--- config.mk ---
export PLATFORM = ihp-sg13g2
export DESIGN_NAME = fifo_rr_drain
export DESIGN_NICKNAME = d
export VERILOG_FILES = /design/src/rtl/fifo_rr_drain_pkg.sv /design/src/rtl/fifo_rr_drain_rr_pick.sv /design/src/rtl/fifo_rr_drain.sv
export SDC_FILE = /design/constraint.sdc
export NUM_CORES = 1
export LEC_CHECK = 0
export ABC_AREA = 0
export ABC_CLOCK_PERIOD_IN_PS = 2100
export BUFFER_PORTS_ARGS = -buffer_cell sg13g2_buf_2
export CORE_MARGIN = 22
export CORE_UTILIZATION = 40
export DETAILED_ROUTE_END_ITERATION = 16
export GPL_TIMING_DRIVEN = 0
export PLACE_DENSITY = 0.66
export SLEW_MARGIN = 10
export SYNTH_ARGS = -nofsm -noshare
export SYNTH_HDL_FRONTEND = slang
export SYNTH_HIERARCHICAL = 1
export SYNTH_SLANG_ARGS = --single-unit
--- constraint.sdc ---
create_clock -name clk_i -period 2.1 [get_ports clk_i]
set_input_delay 0.315 -clock clk_i [delete_from_list [all_inputs] [get_ports clk_i]]
set_output_delay 0.315 -clock clk_i [all_outputs]
set_load 0.1 [all_outputs]
--- src/rtl/fifo_rr_drain_pkg.sv ---
// Shared types and default sizing for the round-robin FIFO drain scheduler.
package fifo_rr_drain_pkg;

  localparam int unsigned DEF_N_PORT  = 4;
  localparam int unsigned DEF_D_WIDTH = 32;
  localparam int unsigned DEF_BURST   = 4;

  localparam int unsigned PTR_W = $clog2(DEF_N_PORT);
  localparam int unsigned CNT_W = $clog2(DEF_BURST + 1);

  // Enum literals carry an S_ prefix so they cannot collide with the BURST parameter.
  typedef enum logic {
    S_IDLE  = 1'b0,
    S_BURST = 1'b1
  } state_t;

endpackage

--- src/rtl/fifo_rr_drain_rr_pick.sv ---
// Round-robin picker: first requesting index after ptr_i, wrapping, ptr_i itself last.
module fifo_rr_drain_rr_pick
  import fifo_rr_drain_pkg::*;
#(
  parameter int unsigned N_PORT = DEF_N_PORT,
  parameter int unsigned PTR_W  = $clog2(N_PORT)
) (
  input  logic [N_PORT-1:0] req_i,
  input  logic [PTR_W-1:0]  ptr_i,
  output logic              found_c_o,
  output logic [PTR_W-1:0]  idx_c_o
);

  always_comb begin
    int unsigned cand;
    cand      = 0;
    found_c_o = 1'b0;
    idx_c_o   = '0;
    for (int unsigned i = 1; i <= N_PORT; i++) begin
      cand = int'(ptr_i) + i;
      if (cand >= N_PORT) cand = cand - N_PORT;
      if (!found_c_o && req_i[PTR_W'(cand)]) begin
        found_c_o = 1'b1;
        idx_c_o   = PTR_W'(cand);
      end
    end
  end

endmodule

--- src/rtl/fifo_rr_drain.sv ---
// Drains N_PORT read-latency-1 FIFOs round-robin, bounded bursts, into one valid/ready stream.
module fifo_rr_drain
  import fifo_rr_drain_pkg::*;
#(
  parameter int unsigned N_PORT  = DEF_N_PORT,
  parameter int unsigned D_WIDTH = DEF_D_WIDTH,
  parameter int unsigned BURST   = DEF_BURST
) (
  input  logic                      clk_i,
  input  logic                      rst_n_i,
  output logic [N_PORT-1:0]         fifo_rd_en_o,
  input  logic [N_PORT*D_WIDTH-1:0] fifo_rd_data_i,
  input  logic [N_PORT-1:0]         fifo_rd_empty_i,
  output logic [D_WIDTH-1:0]        out_data_o,
  output logic [$clog2(N_PORT)-1:0] out_port_o,
  output logic                      out_valid_o,
  input  logic                      out_ready_i
);

  localparam int unsigned PORT_W = $clog2(N_PORT);
  localparam int unsigned BCNT_W = $clog2(BURST + 1);

  state_t             state_q, state_d;
  logic [PORT_W-1:0]  ptr_q, ptr_d, grant_q, grant_d, infl_port_q, infl_port_d;
  logic [BCNT_W-1:0]  beat_cnt_q, beat_cnt_d, beat_inc_c;
  logic               infl_q, infl_d;
  logic [1:0]         occ_q, occ_d;
  logic               valid_q, valid_d;
  logic [D_WIDTH-1:0] head_data_q, head_data_d, tail_data_q, tail_data_d, push_data_c;
  logic [PORT_W-1:0]  head_port_q, head_port_d, tail_port_q, tail_port_d;
  logic               pick_found_c;
  logic [PORT_W-1:0]  pick_idx_c;
  logic               pop_c, space_c, rd_c;

  fifo_rr_drain_rr_pick #(
    .N_PORT (N_PORT),
    .PTR_W  (PORT_W)
  ) u_pick (
    .req_i     (~fifo_rd_empty_i),
    .ptr_i     (ptr_q),
    .found_c_o (pick_found_c),
    .idx_c_o   (pick_idx_c)
  );

  // Read only if the skid buffer can absorb it once everything in flight has landed.
  assign pop_c        = valid_q & out_ready_i;
  assign space_c      = (3'(occ_q) + 3'(infl_q) - 3'(pop_c)) < 3'd2;
  assign rd_c         = (state_q == S_BURST) & ~fifo_rd_empty_i[grant_q] & space_c;
  assign fifo_rd_en_o = rd_c ? (N_PORT'(1) << grant_q) : '0;
  assign beat_inc_c   = beat_cnt_q + BCNT_W'(1);

  assign out_data_o  = head_data_q;
  assign out_port_o  = head_port_q;
  assign out_valid_o = valid_q;

  always_comb begin
    push_data_c = '0;
    for (int unsigned k = 0; k < N_PORT; k++) begin
      if (infl_port_q == PORT_W'(k)) push_data_c = fifo_rd_data_i[k*D_WIDTH +: D_WIDTH];
    end
  end

  // Skid buffer: head drives the output, pop shifts tail forward, returning read fills next slot.
  always_comb begin
    head_data_d = head_data_q;
    head_port_d = head_port_q;
    tail_data_d = tail_data_q;
    tail_port_d = tail_port_q;
    if (pop_c) begin
      head_data_d = tail_data_q;
      head_port_d = tail_port_q;
    end
    if (infl_q) begin
      if ((occ_q == 2'd0) || ((occ_q == 2'd1) && pop_c)) begin
        head_data_d = push_data_c;
        head_port_d = infl_port_q;
      end else begin
        tail_data_d = push_data_c;
        tail_port_d = infl_port_q;
      end
    end
    occ_d       = occ_q + 2'(infl_q) - 2'(pop_c);
    valid_d     = (occ_d != 2'd0);
    infl_d      = rd_c;
    infl_port_d = rd_c ? grant_q : infl_port_q;
  end

  // Grant FSM: pick in IDLE, issue up to BURST reads, leave on the last issue or on empty.
  always_comb begin
    state_d    = state_q;
    ptr_d      = ptr_q;
    grant_d    = grant_q;
    beat_cnt_d = beat_cnt_q;
    unique case (state_q)
      S_IDLE: begin
        if (pick_found_c) begin
          grant_d    = pick_idx_c;
          beat_cnt_d = '0;
          state_d    = S_BURST;
        end
      end
      S_BURST: begin
        if (fifo_rd_empty_i[grant_q]) begin
          state_d = S_IDLE;
          ptr_d   = grant_q;
        end else if (rd_c) begin
          beat_cnt_d = beat_inc_c;
          if (beat_inc_c == BCNT_W'(BURST)) begin
            state_d = S_IDLE;
            ptr_d   = grant_q;
          end
        end
      end
      default: state_d = S_IDLE;
    endcase
  end

  always_ff @(posedge clk_i or negedge rst_n_i) begin
    if (!rst_n_i) begin
      state_q     <= S_IDLE;
      ptr_q       <= '0;
      grant_q     <= '0;
      beat_cnt_q  <= '0;
      infl_q      <= 1'b0;
      infl_port_q <= '0;
      occ_q       <= '0;
      valid_q     <= 1'b0;
      head_data_q <= '0;
      head_port_q <= '0;
      tail_data_q <= '0;
      tail_port_q <= '0;
    end else begin
      state_q     <= state_d;
      ptr_q       <= ptr_d;
      grant_q     <= grant_d;
      beat_cnt_q  <= beat_cnt_d;
      infl_q      <= infl_d;
      infl_port_q <= infl_port_d;
      occ_q       <= occ_d;
      valid_q     <= valid_d;
      head_data_q <= head_data_d;
      head_port_q <= head_port_d;
      tail_data_q <= tail_data_d;
      tail_port_q <= tail_port_d;
    end
  end

endmodule

* Word-level counts from Yosys, hierarchy flattened
Index checks and enable logic that the tools add are counted.
Cells by class: $add $sub $neg 13, magnitude comparators 10, eq/ne operators 8, shift operators 1, multiplexer cells 45, bitwise gates (word level) 7, reduce and logical (&&, ||, !) cells 17
Operators with widths (number):
- 32-bit two-way mux | 7
- 2-bit two-way mux | 14
- 2-bit by 3-bit less-than comparator with 1-bit output, second input constant | 5
- 1-bit two-way mux | 13
- 1-bit binary-select mux with 2-bit select | 5
- 3-bit >= comparator, second input constant | 3
- 3-bit two-way mux | 3
- 2-bit by 1-bit subtractor with 2-bit output, second input constant | 4
- 2-bit by 2-bit adder with 3-bit output, second input constant | 2
- 3-bit case mux with 2 select lines | 1
- 3-bit AND reduction | 2
- 2-bit nonzero test | 3
- 2-bit by 3-bit adder with 4-bit output, second input constant | 1
- 2-bit by 1-bit == test with 1-bit output, second input constant | 2
- 2-bit == test, second input constant | 2
- 4-bit by 3-bit >= comparator with 1-bit output, second input constant | 1
- 1-bit logical AND | 4
- 2-bit zero test | 2
- 4-bit two-way mux | 1
- 2-bit != test, second input constant | 2
- 4-bit inverter | 1
- 2-bit AND reduction | 2
- 1-bit by 2-bit left shift with 4-bit output, first input constant | 1
- 2-bit by 1-bit adder with 3-bit output | 1
- 13 further kinds | 19
Word-level totals: register bits 82, bits of input ports 135, output and inout port bits 39

* Depth between registers and ports, before layout
Gate-level depths: netlist (run 1).
depth after elaboration 17, depth in mapped cells 7, gate-level depth less buffers 6

* Modules after synthesis
The synthesis (run 1) kept the hierarchy.
Modules (own cells, without submodules):
- fifo_rr_drain | times used 1, cells each 306, area an instance 8059.5 um2, seq. area each 4017.1 um2
- fifo_rr_drain_rr_pick | times used 1, cells each 15, area an instance 148.7 um2, seq. area each 0.0 um2

* Worst setup path after synthesis (run 1)
OpenSTA, ideal clock, no wires.
kind register to output, start point register valid_q, in the netlist out_valid_o, end point output port fifo_rd_en_o[0], data arrival time 1.598 ns, slack 0.187 ns, cell stages (with the launch flop) 5, cells stage by stage dfrbpq_1 > nand2_1 > and2_1 > or3_2 > nor2_1
On the way: longest elaborated chain between the ends 5
Ends and longest elaborated chain:
- start: declaration | RTL line fifo_rr_drain.sv:28 | logic valid_q, valid_d;
- start signal: assignment | RTL line fifo_rr_drain.sv:140 | valid_q <= valid_d;
- 1-bit AND | RTL line fifo_rr_drain.sv:46 | assign pop_c = valid_q & out_ready_i;
- 3-bit by 1-bit subtractor with 3-bit output | RTL line fifo_rr_drain.sv:47 | assign space_c = (3'(occ_q) + 3'(infl_q) - 3'(pop_c)) < 3'd2;
- 3-bit by 2-bit less-than comparator with 1-bit output | RTL line fifo_rr_drain.sv:47
- 1-bit AND | RTL line fifo_rr_drain.sv:48 | assign rd_c = (state_q == S_BURST) & ~fifo_rd_empty_i[grant_q] & space_c;
- 4-bit two-way mux | RTL line fifo_rr_drain.sv:49 | assign fifo_rd_en_o = rd_c ? (N_PORT'(1) << grant_q) : '0;
- end: declaration | RTL line fifo_rr_drain.sv:11 | output logic [N_PORT-1:0] fifo_rd_en_o,
No other way between the ends.

* Worst setup path after layout (run 1)
start point register infl_q, end point output port fifo_rd_en_o[1]
On the way: longest elaborated chain between the ends 5
Ends and longest elaborated chain:
- start: declaration | RTL line fifo_rr_drain.sv:26 | logic infl_q, infl_d;
- start signal: assignment | RTL line fifo_rr_drain.sv:137 | infl_q <= infl_d;
- 2-bit by 1-bit adder with 3-bit output | RTL line fifo_rr_drain.sv:47
- 3-bit by 1-bit subtractor with 3-bit output | RTL line fifo_rr_drain.sv:47
- 3-bit by 2-bit less-than comparator with 1-bit output | RTL line fifo_rr_drain.sv:47
- 1-bit AND | RTL line fifo_rr_drain.sv:48
- 4-bit two-way mux | RTL line fifo_rr_drain.sv:49
No other way between the ends.

==> flow_summary.yaml, run 1 <==
timing:
  finalHoldViolCount: 0
  fmax_ghz: 0.528
  tns_ps: 0
  min_period_ps: 1890
  postLayoutSetupSlackWorst_ps: 207
  drv_fanout: 1
  rsz0062_at_grt: "no"
  slew_headroom_pct: 81.0
  setup-violations-final: 0
  fin_skew_ps: 4.05
  worstMarginPinSlew_ps: 477
  hold_ws_ps: 291
  slew_violations: 0
  period_share_pct: 90.1
yosys:
  syn_inst: 321
  syn-num-nets: 456
  synth_ff_type: "dfrbpq_1"
  syn_area_um2: 8210
  syn_area_per_cell_um2: 25.6
  synth_cell_type_count: 30
  seq_area_frac_synth_pct: 48.9
  yosys_register_bits: 82
  ys_warn_count: 4
routing:
  wl_metal2_mm: 11.0
  final_antenna_net_count: 0
  wl_per_cell_um: 36.5
  wl_metal4_um: 55
  dr.first_iter.drc_count: 88
  dr.pass1.iters: 4
  vias_per_cell: 5.97
  wl_metal3_mm: 9.24
  drt-total-wl_mm: 20.3
  dr_total_vias: 3317
  drc: 0
clock_tree:
  post-cts-setup-buffers: 0
  cts_resized: 0
  clock-root-buffer: "buf_8"
  cts_sinks: 82
  clock_latency_ps: 290
  cts.htree.levels: 4
  cts_tree: "done"
  clk_pin_slew_ps: 30
  clockBufferDepth: 2
  cts_hold_buf: 0
  cts_buffers: 17
worst_hold_path:
  hold_class: "register to register"
final_layout:
  area_delta_synth_final_pct: 31.9
  layout-drive-gt1-share_pct: 39.0
  nFillCells: 1079
  nNetsFinal: 679
  antenna_cells: 0
  regArea_um2: 4020
  multi_input_area_um2: 3840
  post-route-util_pct: 54.1
global_routing:
  grt_first_pass_wirelength_mm: 29.9
  antenna_found_initial: 0
  first_global_vias: 3779
  track_usage_pct: 7.78
  grt_max_degree: 17
  grt_remaining_overflow: 0
setup_path:
  start_kind: "register"
  r2r_setup_slack_ps: 540
  required_ps: 1780
  crit_path_end_kind: "output port"
  crit_path_max_fanout: 8
  crit_type: "register to output port"
  arrival_ps: 1580
power_and_ir_drop:
  leakage_nw: 661
  power_w: 0.00940
  powerDensity_nw_per_um2: 868
  vdd_drop_max_v: 0.00731
placed_design:
  preCtsSetupSlack_ps: 316
  dp_hpwl_mm: 16.6
  port_buffers: 173
  place_congestion: 0.582
floorplanning:
  core_area_um2: 20000
  nWellTaps: 0
  start_util_pct: 41.0
  die_y_um: 187
  rows: 37
  io_pins: 174
  die_x_um: 187
  dieArea_um2: 35100
run_status:
  status: "complete, but fails checks"
  violations: "max-fanout violations"
job:
  max_cap_violations: 0
==> routing by layer <==
| metal | part of all wire (%) | GRT usage [%] | vias up |
|---|---|---|---|
| Metal2 | 54 | 19.1 | 1538 |
| Metal3 | 46 | 12.7 | 12 |
| Metal4 | 0.27 | 0 | 2 |
| Metal1 | - | - | 1765 |
| Metal5 | 0.059 | 0 | - |
==> layout by cell type (no fill, tap or decap), drive strengths merged <==
| cell | count |
|---|---|
| or4 | 2 |
| nand3b | 2 |
| dfrbpq | 82 |
| a221oi | 2 |
| mux2 | 111 |
| o21ai | 11 |
| nand2b | 1 |
| nor2 | 5 |
| a21oi | 4 |
| and2 | 6 |
| buf | 246 |
| nor2b | 3 |
| a22oi | 3 |
| a21o | 3 |
| or3 | 2 |
| or2 | 2 |
| nand2 | 9 |
| nor3 | 1 |
| mux4 | 32 |
| xor2 | 2 |
| inv | 24 |
| nand3 | 2 |
| xnor2 | 1 |
==> path summary, 6_finish.rpt <==
kind | cells after the start | startpoint | to
max in group asynchronous | 4 | rst_n_i | tail_data_q[4]$_DFFE_PN0P_
max | 7 | infl_q$_DFF_PN0_ | fifo_rd_en_o[1]
min reg2reg | 1 | beat_cnt_q[1]$_DFFE_PN0P_ | beat_cnt_q[1]$_DFFE_PN0P_
min in group asynchronous | 2 | rst_n_i | ptr_q[0]$_DFFE_PN0P_
min | 1 | beat_cnt_q[1]$_DFFE_PN0P_ | beat_cnt_q[1]$_DFFE_PN0P_
max reg2reg | 7 | out_valid_o$_DFF_PN0_ | out_data_o[30]$_DFF_PN0_
==> cell families after synthesis <==
kind of cell	synth area share, %
xor+xnor	0.531
mux	39.5
compound gates	2.94
flops	48.9
simple gates	3.91
buf+inv	4.22
==> cell usage after synthesis (4+ instances only) <==
| cell | n | share of area, % |
|---|---|---|
| o21ai_1 | 11 | 1.2 |
| mux2_1 | 108 | 24 |
| dfrbpq_1 | 82 | 49 |
| buf_1 | 5 | 0.44 |
| inv_1 | 9 | 0.60 |
| and2_1 | 6 | 0.66 |
| nor2_1 | 5 | 0.44 |
| buf_4 | 4 | 0.71 |
| mux4_1 | 32 | 15 |
| nand2_1 | 9 | 0.80 |
| buf_2 | 14 | 1.5 |
==> area by class of cell <==
type	instances	share of cell area, %
Buffer	25	2.68
Clock buffer	17	6.92
Clock inverter	14	0.704
Inverter	10	0.519
Multi-Input combinational cell	204	35.5
Sequential cell	82	37.1
Timing Repair Buffer	204	16.6
==> registers in the layout, indices dropped and copies added, names as in the netlist <==
name and count:
tail_data_q 32, ptr_q 2, infl_q 1, out_data_o 32
out_port_o 2, out_valid_o 1, beat_cnt_q 3, grant_q 2
state_q 1, tail_port_q 2, occ_q 2, infl_port_q 2
==> metrics by stage <==
stage	cells	area, µm²
floorplan	321	8210
global placement	494	9780
detailed placement	525	10000
CTS	556	10800
global route	556	10800
finish	556	10800
==> where the power goes <==
group          internal [W]  switching (W)
clock               0.00116       0.000522
sequential          0.00322       0.000254
combinational       0.00191        0.00234
total               0.00629        0.00311
==> critical path, cell delays in order (launching register included) <==
cell	delay, ps
dfrbpq_1	170
buf_4	80
buf_1	160
or2_1	140
o21ai_1	140
nor3_1	240
and2_1	140
buf_2	210
Note: power is estimated with default switching activity, not from simulation.
==> inputs of run 2 (changes only) <==
--- a/config.mk
+++ b/config.mk
@@ -9,10 +9,10 @@
 export ABC_CLOCK_PERIOD_IN_PS = 2100
 export BUFFER_PORTS_ARGS = -buffer_cell sg13g2_buf_2
 export CORE_MARGIN = 22
-export CORE_UTILIZATION = 40
+export CORE_UTILIZATION = 27
 export DETAILED_ROUTE_END_ITERATION = 16
 export GPL_TIMING_DRIVEN = 0
-export PLACE_DENSITY = 0.66
+export PLACE_DENSITY = 0.48
 export SLEW_MARGIN = 10
 export SYNTH_ARGS = -nofsm -noshare
 export SYNTH_HDL_FRONTEND = slang
==> run 2 against run 1 <==
The flow still finishes with violations (max-fanout violations). Combinational power increased by 0.9%. Register-to-register slack worse by 40 ps. Clock-buffer cell count stayed put. Cell area is the same. Critical path depth unchanged. Routed wire length increased by 11%. Non-clock buffer count unchanged. Core utilization shrank 18 points. Setup slack better by 6.7 ps. First-iteration DRC count is 14% higher.
==> flow_summary.yaml, run 2 (synthesis results as in run 1) <==
clock_tree:
  cts.htree.levels: 4
  cts_sinks: 82
  cts_hold_buf: 0
  cts_tree: "done"
  clock_latency_ps: 300
  post-cts-setup-buffers: 0
  clk_pin_slew_ps: 30
  clock-root-buffer: "buf_8"
  clockBufferDepth: 2
  cts_resized: 0
  cts_buffers: 17
setup_path:
  r2r_cells: 5
  reg2reg_to: "tail_data_q[10]$_DFFE_PN0P_"
  arrival_ps: 1570
  r2r_setup_slack_ps: 500
  reg2reg_from: "infl_port_q[1]$_DFFE_PN0P_"
  crit_path_end_kind: "output port"
  required_ps: 1780
  start_kind: "register"
  crit_type: "register to output port"
  crit_path_max_fanout: 8
final_layout:
  layout-drive-gt1-share_pct: 39.0
  final_common_cell: "buf_2"
  nNetsFinal: 679
  area_delta_synth_final_pct: 31.9
  instances_no_fill: 556
  antenna_cells: 0
  final_cell_mix: "buf_2, mux2_1, dfrbpq_1"
  final_area_um2: 10800
routing:
  wl_metal3_mm: 10.1
  drc: 0
  drt-total-wl_mm: 22.5
  dr_total_vias: 3333
  vias_per_cell: 5.99
  wl_per_cell_um: 40.5
  dr.pass1.iters: 4
  dr.first_iter.drc_count: 100
  final_antenna_net_count: 0
  wl_metal4_um: 199
  wl_metal2_mm: 12.2
placed_design:
  placed_cells: 525
  place_congestion: 0.573
  port_buffers: 173
  dp_hpwl_mm: 18.3
  placed_cell_area_um2: 10000
floorplanning:
  start_util_pct: 27.7
  die_x_um: 218
  dieArea_um2: 47700
  io_pins: 174
  nWellTaps: 0
  rows: 45
  die_y_um: 218
  core_area_um2: 29600
worst_hold_path:
  holdPathEnd: "beat_cnt_q[1]$_DFFE_PN0P_"
  hold_class: "register to register"
  worstHoldPathCells: 1
  hold_path_startpoint: "beat_cnt_q[1]$_DFFE_PN0P_"
global_routing:
  grt_max_degree: 17
  grt_first_pass_wirelength_mm: 31.8
  first_global_vias: 3821
  antenna_found_initial: 0
  track_usage_pct: 6.33
  grt_remaining_overflow: 0
timing:
  worstMarginPinSlew_ps: 477
  slew_violations: 0
  min_period_ps: 1890
  tns_ps: 0
  period_share_pct: 89.8
  setup-violations-final: 0
  slew_headroom_pct: 81.0
  finalHoldViolCount: 0
  drv_fanout: 1
  fin_skew_ps: 2.74
  rsz0062_at_grt: "no"
  fmax_ghz: 0.530
job:
  max_cap_violations: 0
power_and_ir_drop:
  leakage_nw: 1250
  switching_power_w: 0.00317
  internal-power_w: 0.00629
  swShare_pct: 33.5
  pwr-share-clk_pct: 17.9
  vdd_drop_max_v: 0.00611
  combPwrFrac_pct: 45.3
  p_seq_share_pct: 36.8
  power_w: 0.00946
  powerDensity_nw_per_um2: 873
run_status:
  violations: "max-fanout violations"
  status: "complete, but fails checks"
-- run 2: cell counts in the layout (fill, tap and decap cells not counted) --
No cell type changed its count.
-- run 2: power by group through the flow --
stage	clock network (W)	registers, W	logic [W]
after floorplan	0	0.00456	0.00223
after global placement	0	0.00348	0.00420
after detailed placement	0	0.00350	0.00434
after CTS	0.00173	0.00349	0.00436
after global routing	0.00179	0.00354	0.00455
final	0.00169	0.00348	0.00428
-- run 2: worst max path at each step --
stage                           from                       end  slack [ps]  depth (start not counted)
2_1_floorplan  out_valid_o$_DFF_PN0_           fifo_rd_en_o[0]         190                          4
3_3_place_gp                 rst_n_i  out_data_o[11]$_DFF_PN0_         440                          1
3_5_place_dp             out_ready_i  out_data_o[11]$_DFF_PN0_         270                          8
4_1_cts             infl_q$_DFF_PN0_           fifo_rd_en_o[1]         190                          7
5_1_grt             infl_q$_DFF_PN0_           fifo_rd_en_o[1]          40                          7
6_report            infl_q$_DFF_PN0_           fifo_rd_en_o[1]         210                          7
-- run 2: cell type report --
class                      instances  area, µm²
clock inverter                    14       76.2
clock buffer                      17        749
timing repair buffer             204       1790
multi-input combinational        204       3840
buffer                            25        290
fill                            1854      18800
sequential                        82       4020
inverter                          10       56.2
-- run 2: per-stage QoR --
step	utilization (%)	worst slack [ps]	hold WS (ps)
CTS	36.5	191	304
global placement	33.0	436	283
global route	36.5	42.1	316
floorplan	-	187	270
finish	36.5	214	301
detailed placement	33.7	270	295
-- run 2: critical path: stages (launching register included) --
cell and delay (ps):
dfrbpq_1 170, buf_4 80, buf_1 150, or2_1 130, o21ai_1 140, nor3_1 240, and2_1 140, buf_2 210
-- run 2: layer usage --
metal	GRT usage (%)	vias to the layer above	share of wire (%)
Metal5	0	-	0
Metal4	0.223	0	0.88
Metal3	10.4	26	45
Metal2	15.3	1538	54
Metal1	-	1769	-
==> inputs of run 3 (changes only) <==
--- a/config.mk
+++ b/config.mk
@@ -13,6 +13,7 @@
 export DETAILED_ROUTE_END_ITERATION = 16
 export GPL_TIMING_DRIVEN = 0
 export PLACE_DENSITY = 0.48
+export REMOVE_ABC_BUFFERS = 1
 export SLEW_MARGIN = 10
 export SYNTH_ARGS = -nofsm -noshare
 export SYNTH_HDL_FRONTEND = slang
==> run 3 against run 2 <==
The flow still finishes with violations (max-fanout violations). Setup slack worse by 27 ps. Critical path depth is the same. Global-route usage shrank 0.49 points. Clock power about the same. Cell count down 2.3%. Sequential share of layout area grew 0.67 points. First-iteration DRC count rose by 19%. Cell area shrank 1.8%. Worst hold slack better by 16 ps. Die area unchanged. Combinational power is 6.1% lower.
==> flow_summary.yaml, run 3 (synthesis results as in run 1) <==
placed_design:
  dp_hpwl_mm: 16.8
  placed_cells: 512
  place_congestion: 0.584
  port_buffers: 173
  preCtsSetupSlack_ps: -62.8
floorplanning:
  start_util_pct: 27.7
  core_area_um2: 29600
  die_x_um: 218
  dieArea_um2: 47700
  io_pins: 174
  die_y_um: 218
  nWellTaps: 0
  rows: 45
clock_tree:
  cts_resized: 0
  cts_tree: "done"
  cts_hold_buf: 0
  cts.htree.levels: 4
  post-cts-setup-buffers: 0
  clock-root-buffer: "buf_8"
  cts_sinks: 82
  cts_buffers: 17
  clockBufferDepth: 2
  clk_pin_slew_ps: 30
  clock_latency_ps: 290
final_layout:
  instances_no_fill: 543
  final_cell_mix: "buf_2, mux2_1, dfrbpq_1"
  antenna_cells: 0
  nNetsFinal: 666
  multi_input_area_um2: 3840
  nFillCells: 1859
  regArea_um2: 4020
  layout-drive-gt1-share_pct: 36.3
  area_delta_synth_final_pct: 29.6
  final_common_cell: "buf_2"
timing:
  fmax_ghz: 0.523
  slew_violations: 0
  slew_headroom_pct: 81.1
  fin_skew_ps: 2.96
  setup-violations-final: 0
  postLayoutSetupSlackWorst_ps: 187
  finalHoldViolCount: 0
  hold_ws_ps: 317
  tns_ps: 0
  drv_fanout: 1
  period_share_pct: 91.1
  worstMarginPinSlew_ps: 474
  min_period_ps: 1910
  rsz0062_at_grt: "no"
run_status:
  violations: "max-fanout violations"
  status: "complete, but fails checks"
setup_path:
  crit_type: "register to output port"
  r2r_cells: 8
  start_kind: "register"
  worstSetupStartpoint: "out_valid_o$_DFF_PN0_"
  arrival_ps: 1600
  required_ps: 1780
  path_delay_family: "simple AND/OR/NAND/NOR gates"
  crit_path_end_kind: "output port"
  reg2reg_to: "tail_data_q[6]$_DFFE_PN0P_"
  max_stage_delay_ps: 190
  crit_path_top_delay_cell: "dfrbpq_1"
  r2r_setup_slack_ps: 210
  path_cells: "nand2_1 -> buf_1 -> buf_1 -> and2_1 -> nor3_1 -> and2_1 -> buf_4"
  reg2reg_from: "out_valid_o$_DFF_PN0_"
  worst-path-buf-inv: 3
  crit_path_max_fanout: 8
global_routing:
  antenna_found_initial: 0
  track_usage_pct: 5.84
  grt_first_pass_wirelength_mm: 30.2
  first_global_vias: 3757
  grt_max_degree: 17
  grt_remaining_overflow: 0
routing:
  dr.pass1.iters: 4
  wl_per_cell_um: 38.3
  drc: 0
  dr_total_vias: 3281
  drt-total-wl_mm: 20.8
  dr.first_iter.drc_count: 119
  final_antenna_net_count: 0
  vias_per_cell: 6.04
power_and_ir_drop:
  power_w: 0.00923
  swShare_pct: 33.1
  combPwrFrac_pct: 43.6
  leakage_nw: 1260
  pwr-share-clk_pct: 18.3
  p_seq_share_pct: 38.1
  switching_power_w: 0.00305
  powerDensity_nw_per_um2: 868
  vdd_drop_max_v: 0.00726
  internal-power_w: 0.00617
worst_hold_path:
  holdPathEnd: "tail_data_q[9]$_DFFE_PN0P_"
  hold_path_startpoint: "tail_data_q[9]$_DFFE_PN0P_"
  hold_class: "register to register"
  worstHoldPathCells: 1
job:
  max_cap_violations: 0
==> run 3: power groups by stage <==
stage | sequential, W | clock, W | combinational, W
global route | 0.00359 | 0.00180 | 0.00428
detailed placement | 0.00354 | 0 | 0.00408
floorplan | 0.00475 | 0 | 0.00206
CTS | 0.00353 | 0.00173 | 0.00409
global placement | 0.00376 | 0 | 0.00401
finish | 0.00351 | 0.00169 | 0.00402
==> run 3: how the worst max path moves through the flow <==
stage	depth (start not counted)	slack [ps]	endpoint
after floorplan	4	-830	out_port_o[0]$_DFF_PN0_
after global placement	5	-1940	tail_data_q[8]$_DFFE_PN0P_
after detailed placement	9	-60	tail_data_q[10]$_DFFE_PN0P_
after CTS	7	70	fifo_rd_en_o[1]
after global routing	7	2	fifo_rd_en_o[1]
final	7	190	fifo_rd_en_o[1]
==> run 3: metrics by stage <==
step / util, % / instance area (µm²)
after global placement: 32.0 / 9490
after detailed placement: 33.1 / 9800
after floorplan: - / 7920
final: 35.9 / 10600
after global routing: 35.9 / 10600
after CTS: 35.8 / 10600
==> run 3: metal layers <==
metal   vias to the layer above  GRT usage (%)  wire length (µm)
Metal5                        -              0                 0
Metal1                     1737              -                 -
Metal4                        0              0                15
Metal2                     1538           13.3             10700
Metal3                        6           10.3             10000
==> run 3: final cells by class <==
| class | count | share of cell area (%) |
|---|---|---|
| inverters | 10 | 0.529 |
| multi-input cells | 204 | 36.1 |
| clock buffers | 17 | 7.05 |
| clock inverters | 14 | 0.716 |
| repair buffers | 216 | 17.8 |
| flip-flops and latches | 82 | 37.8 |
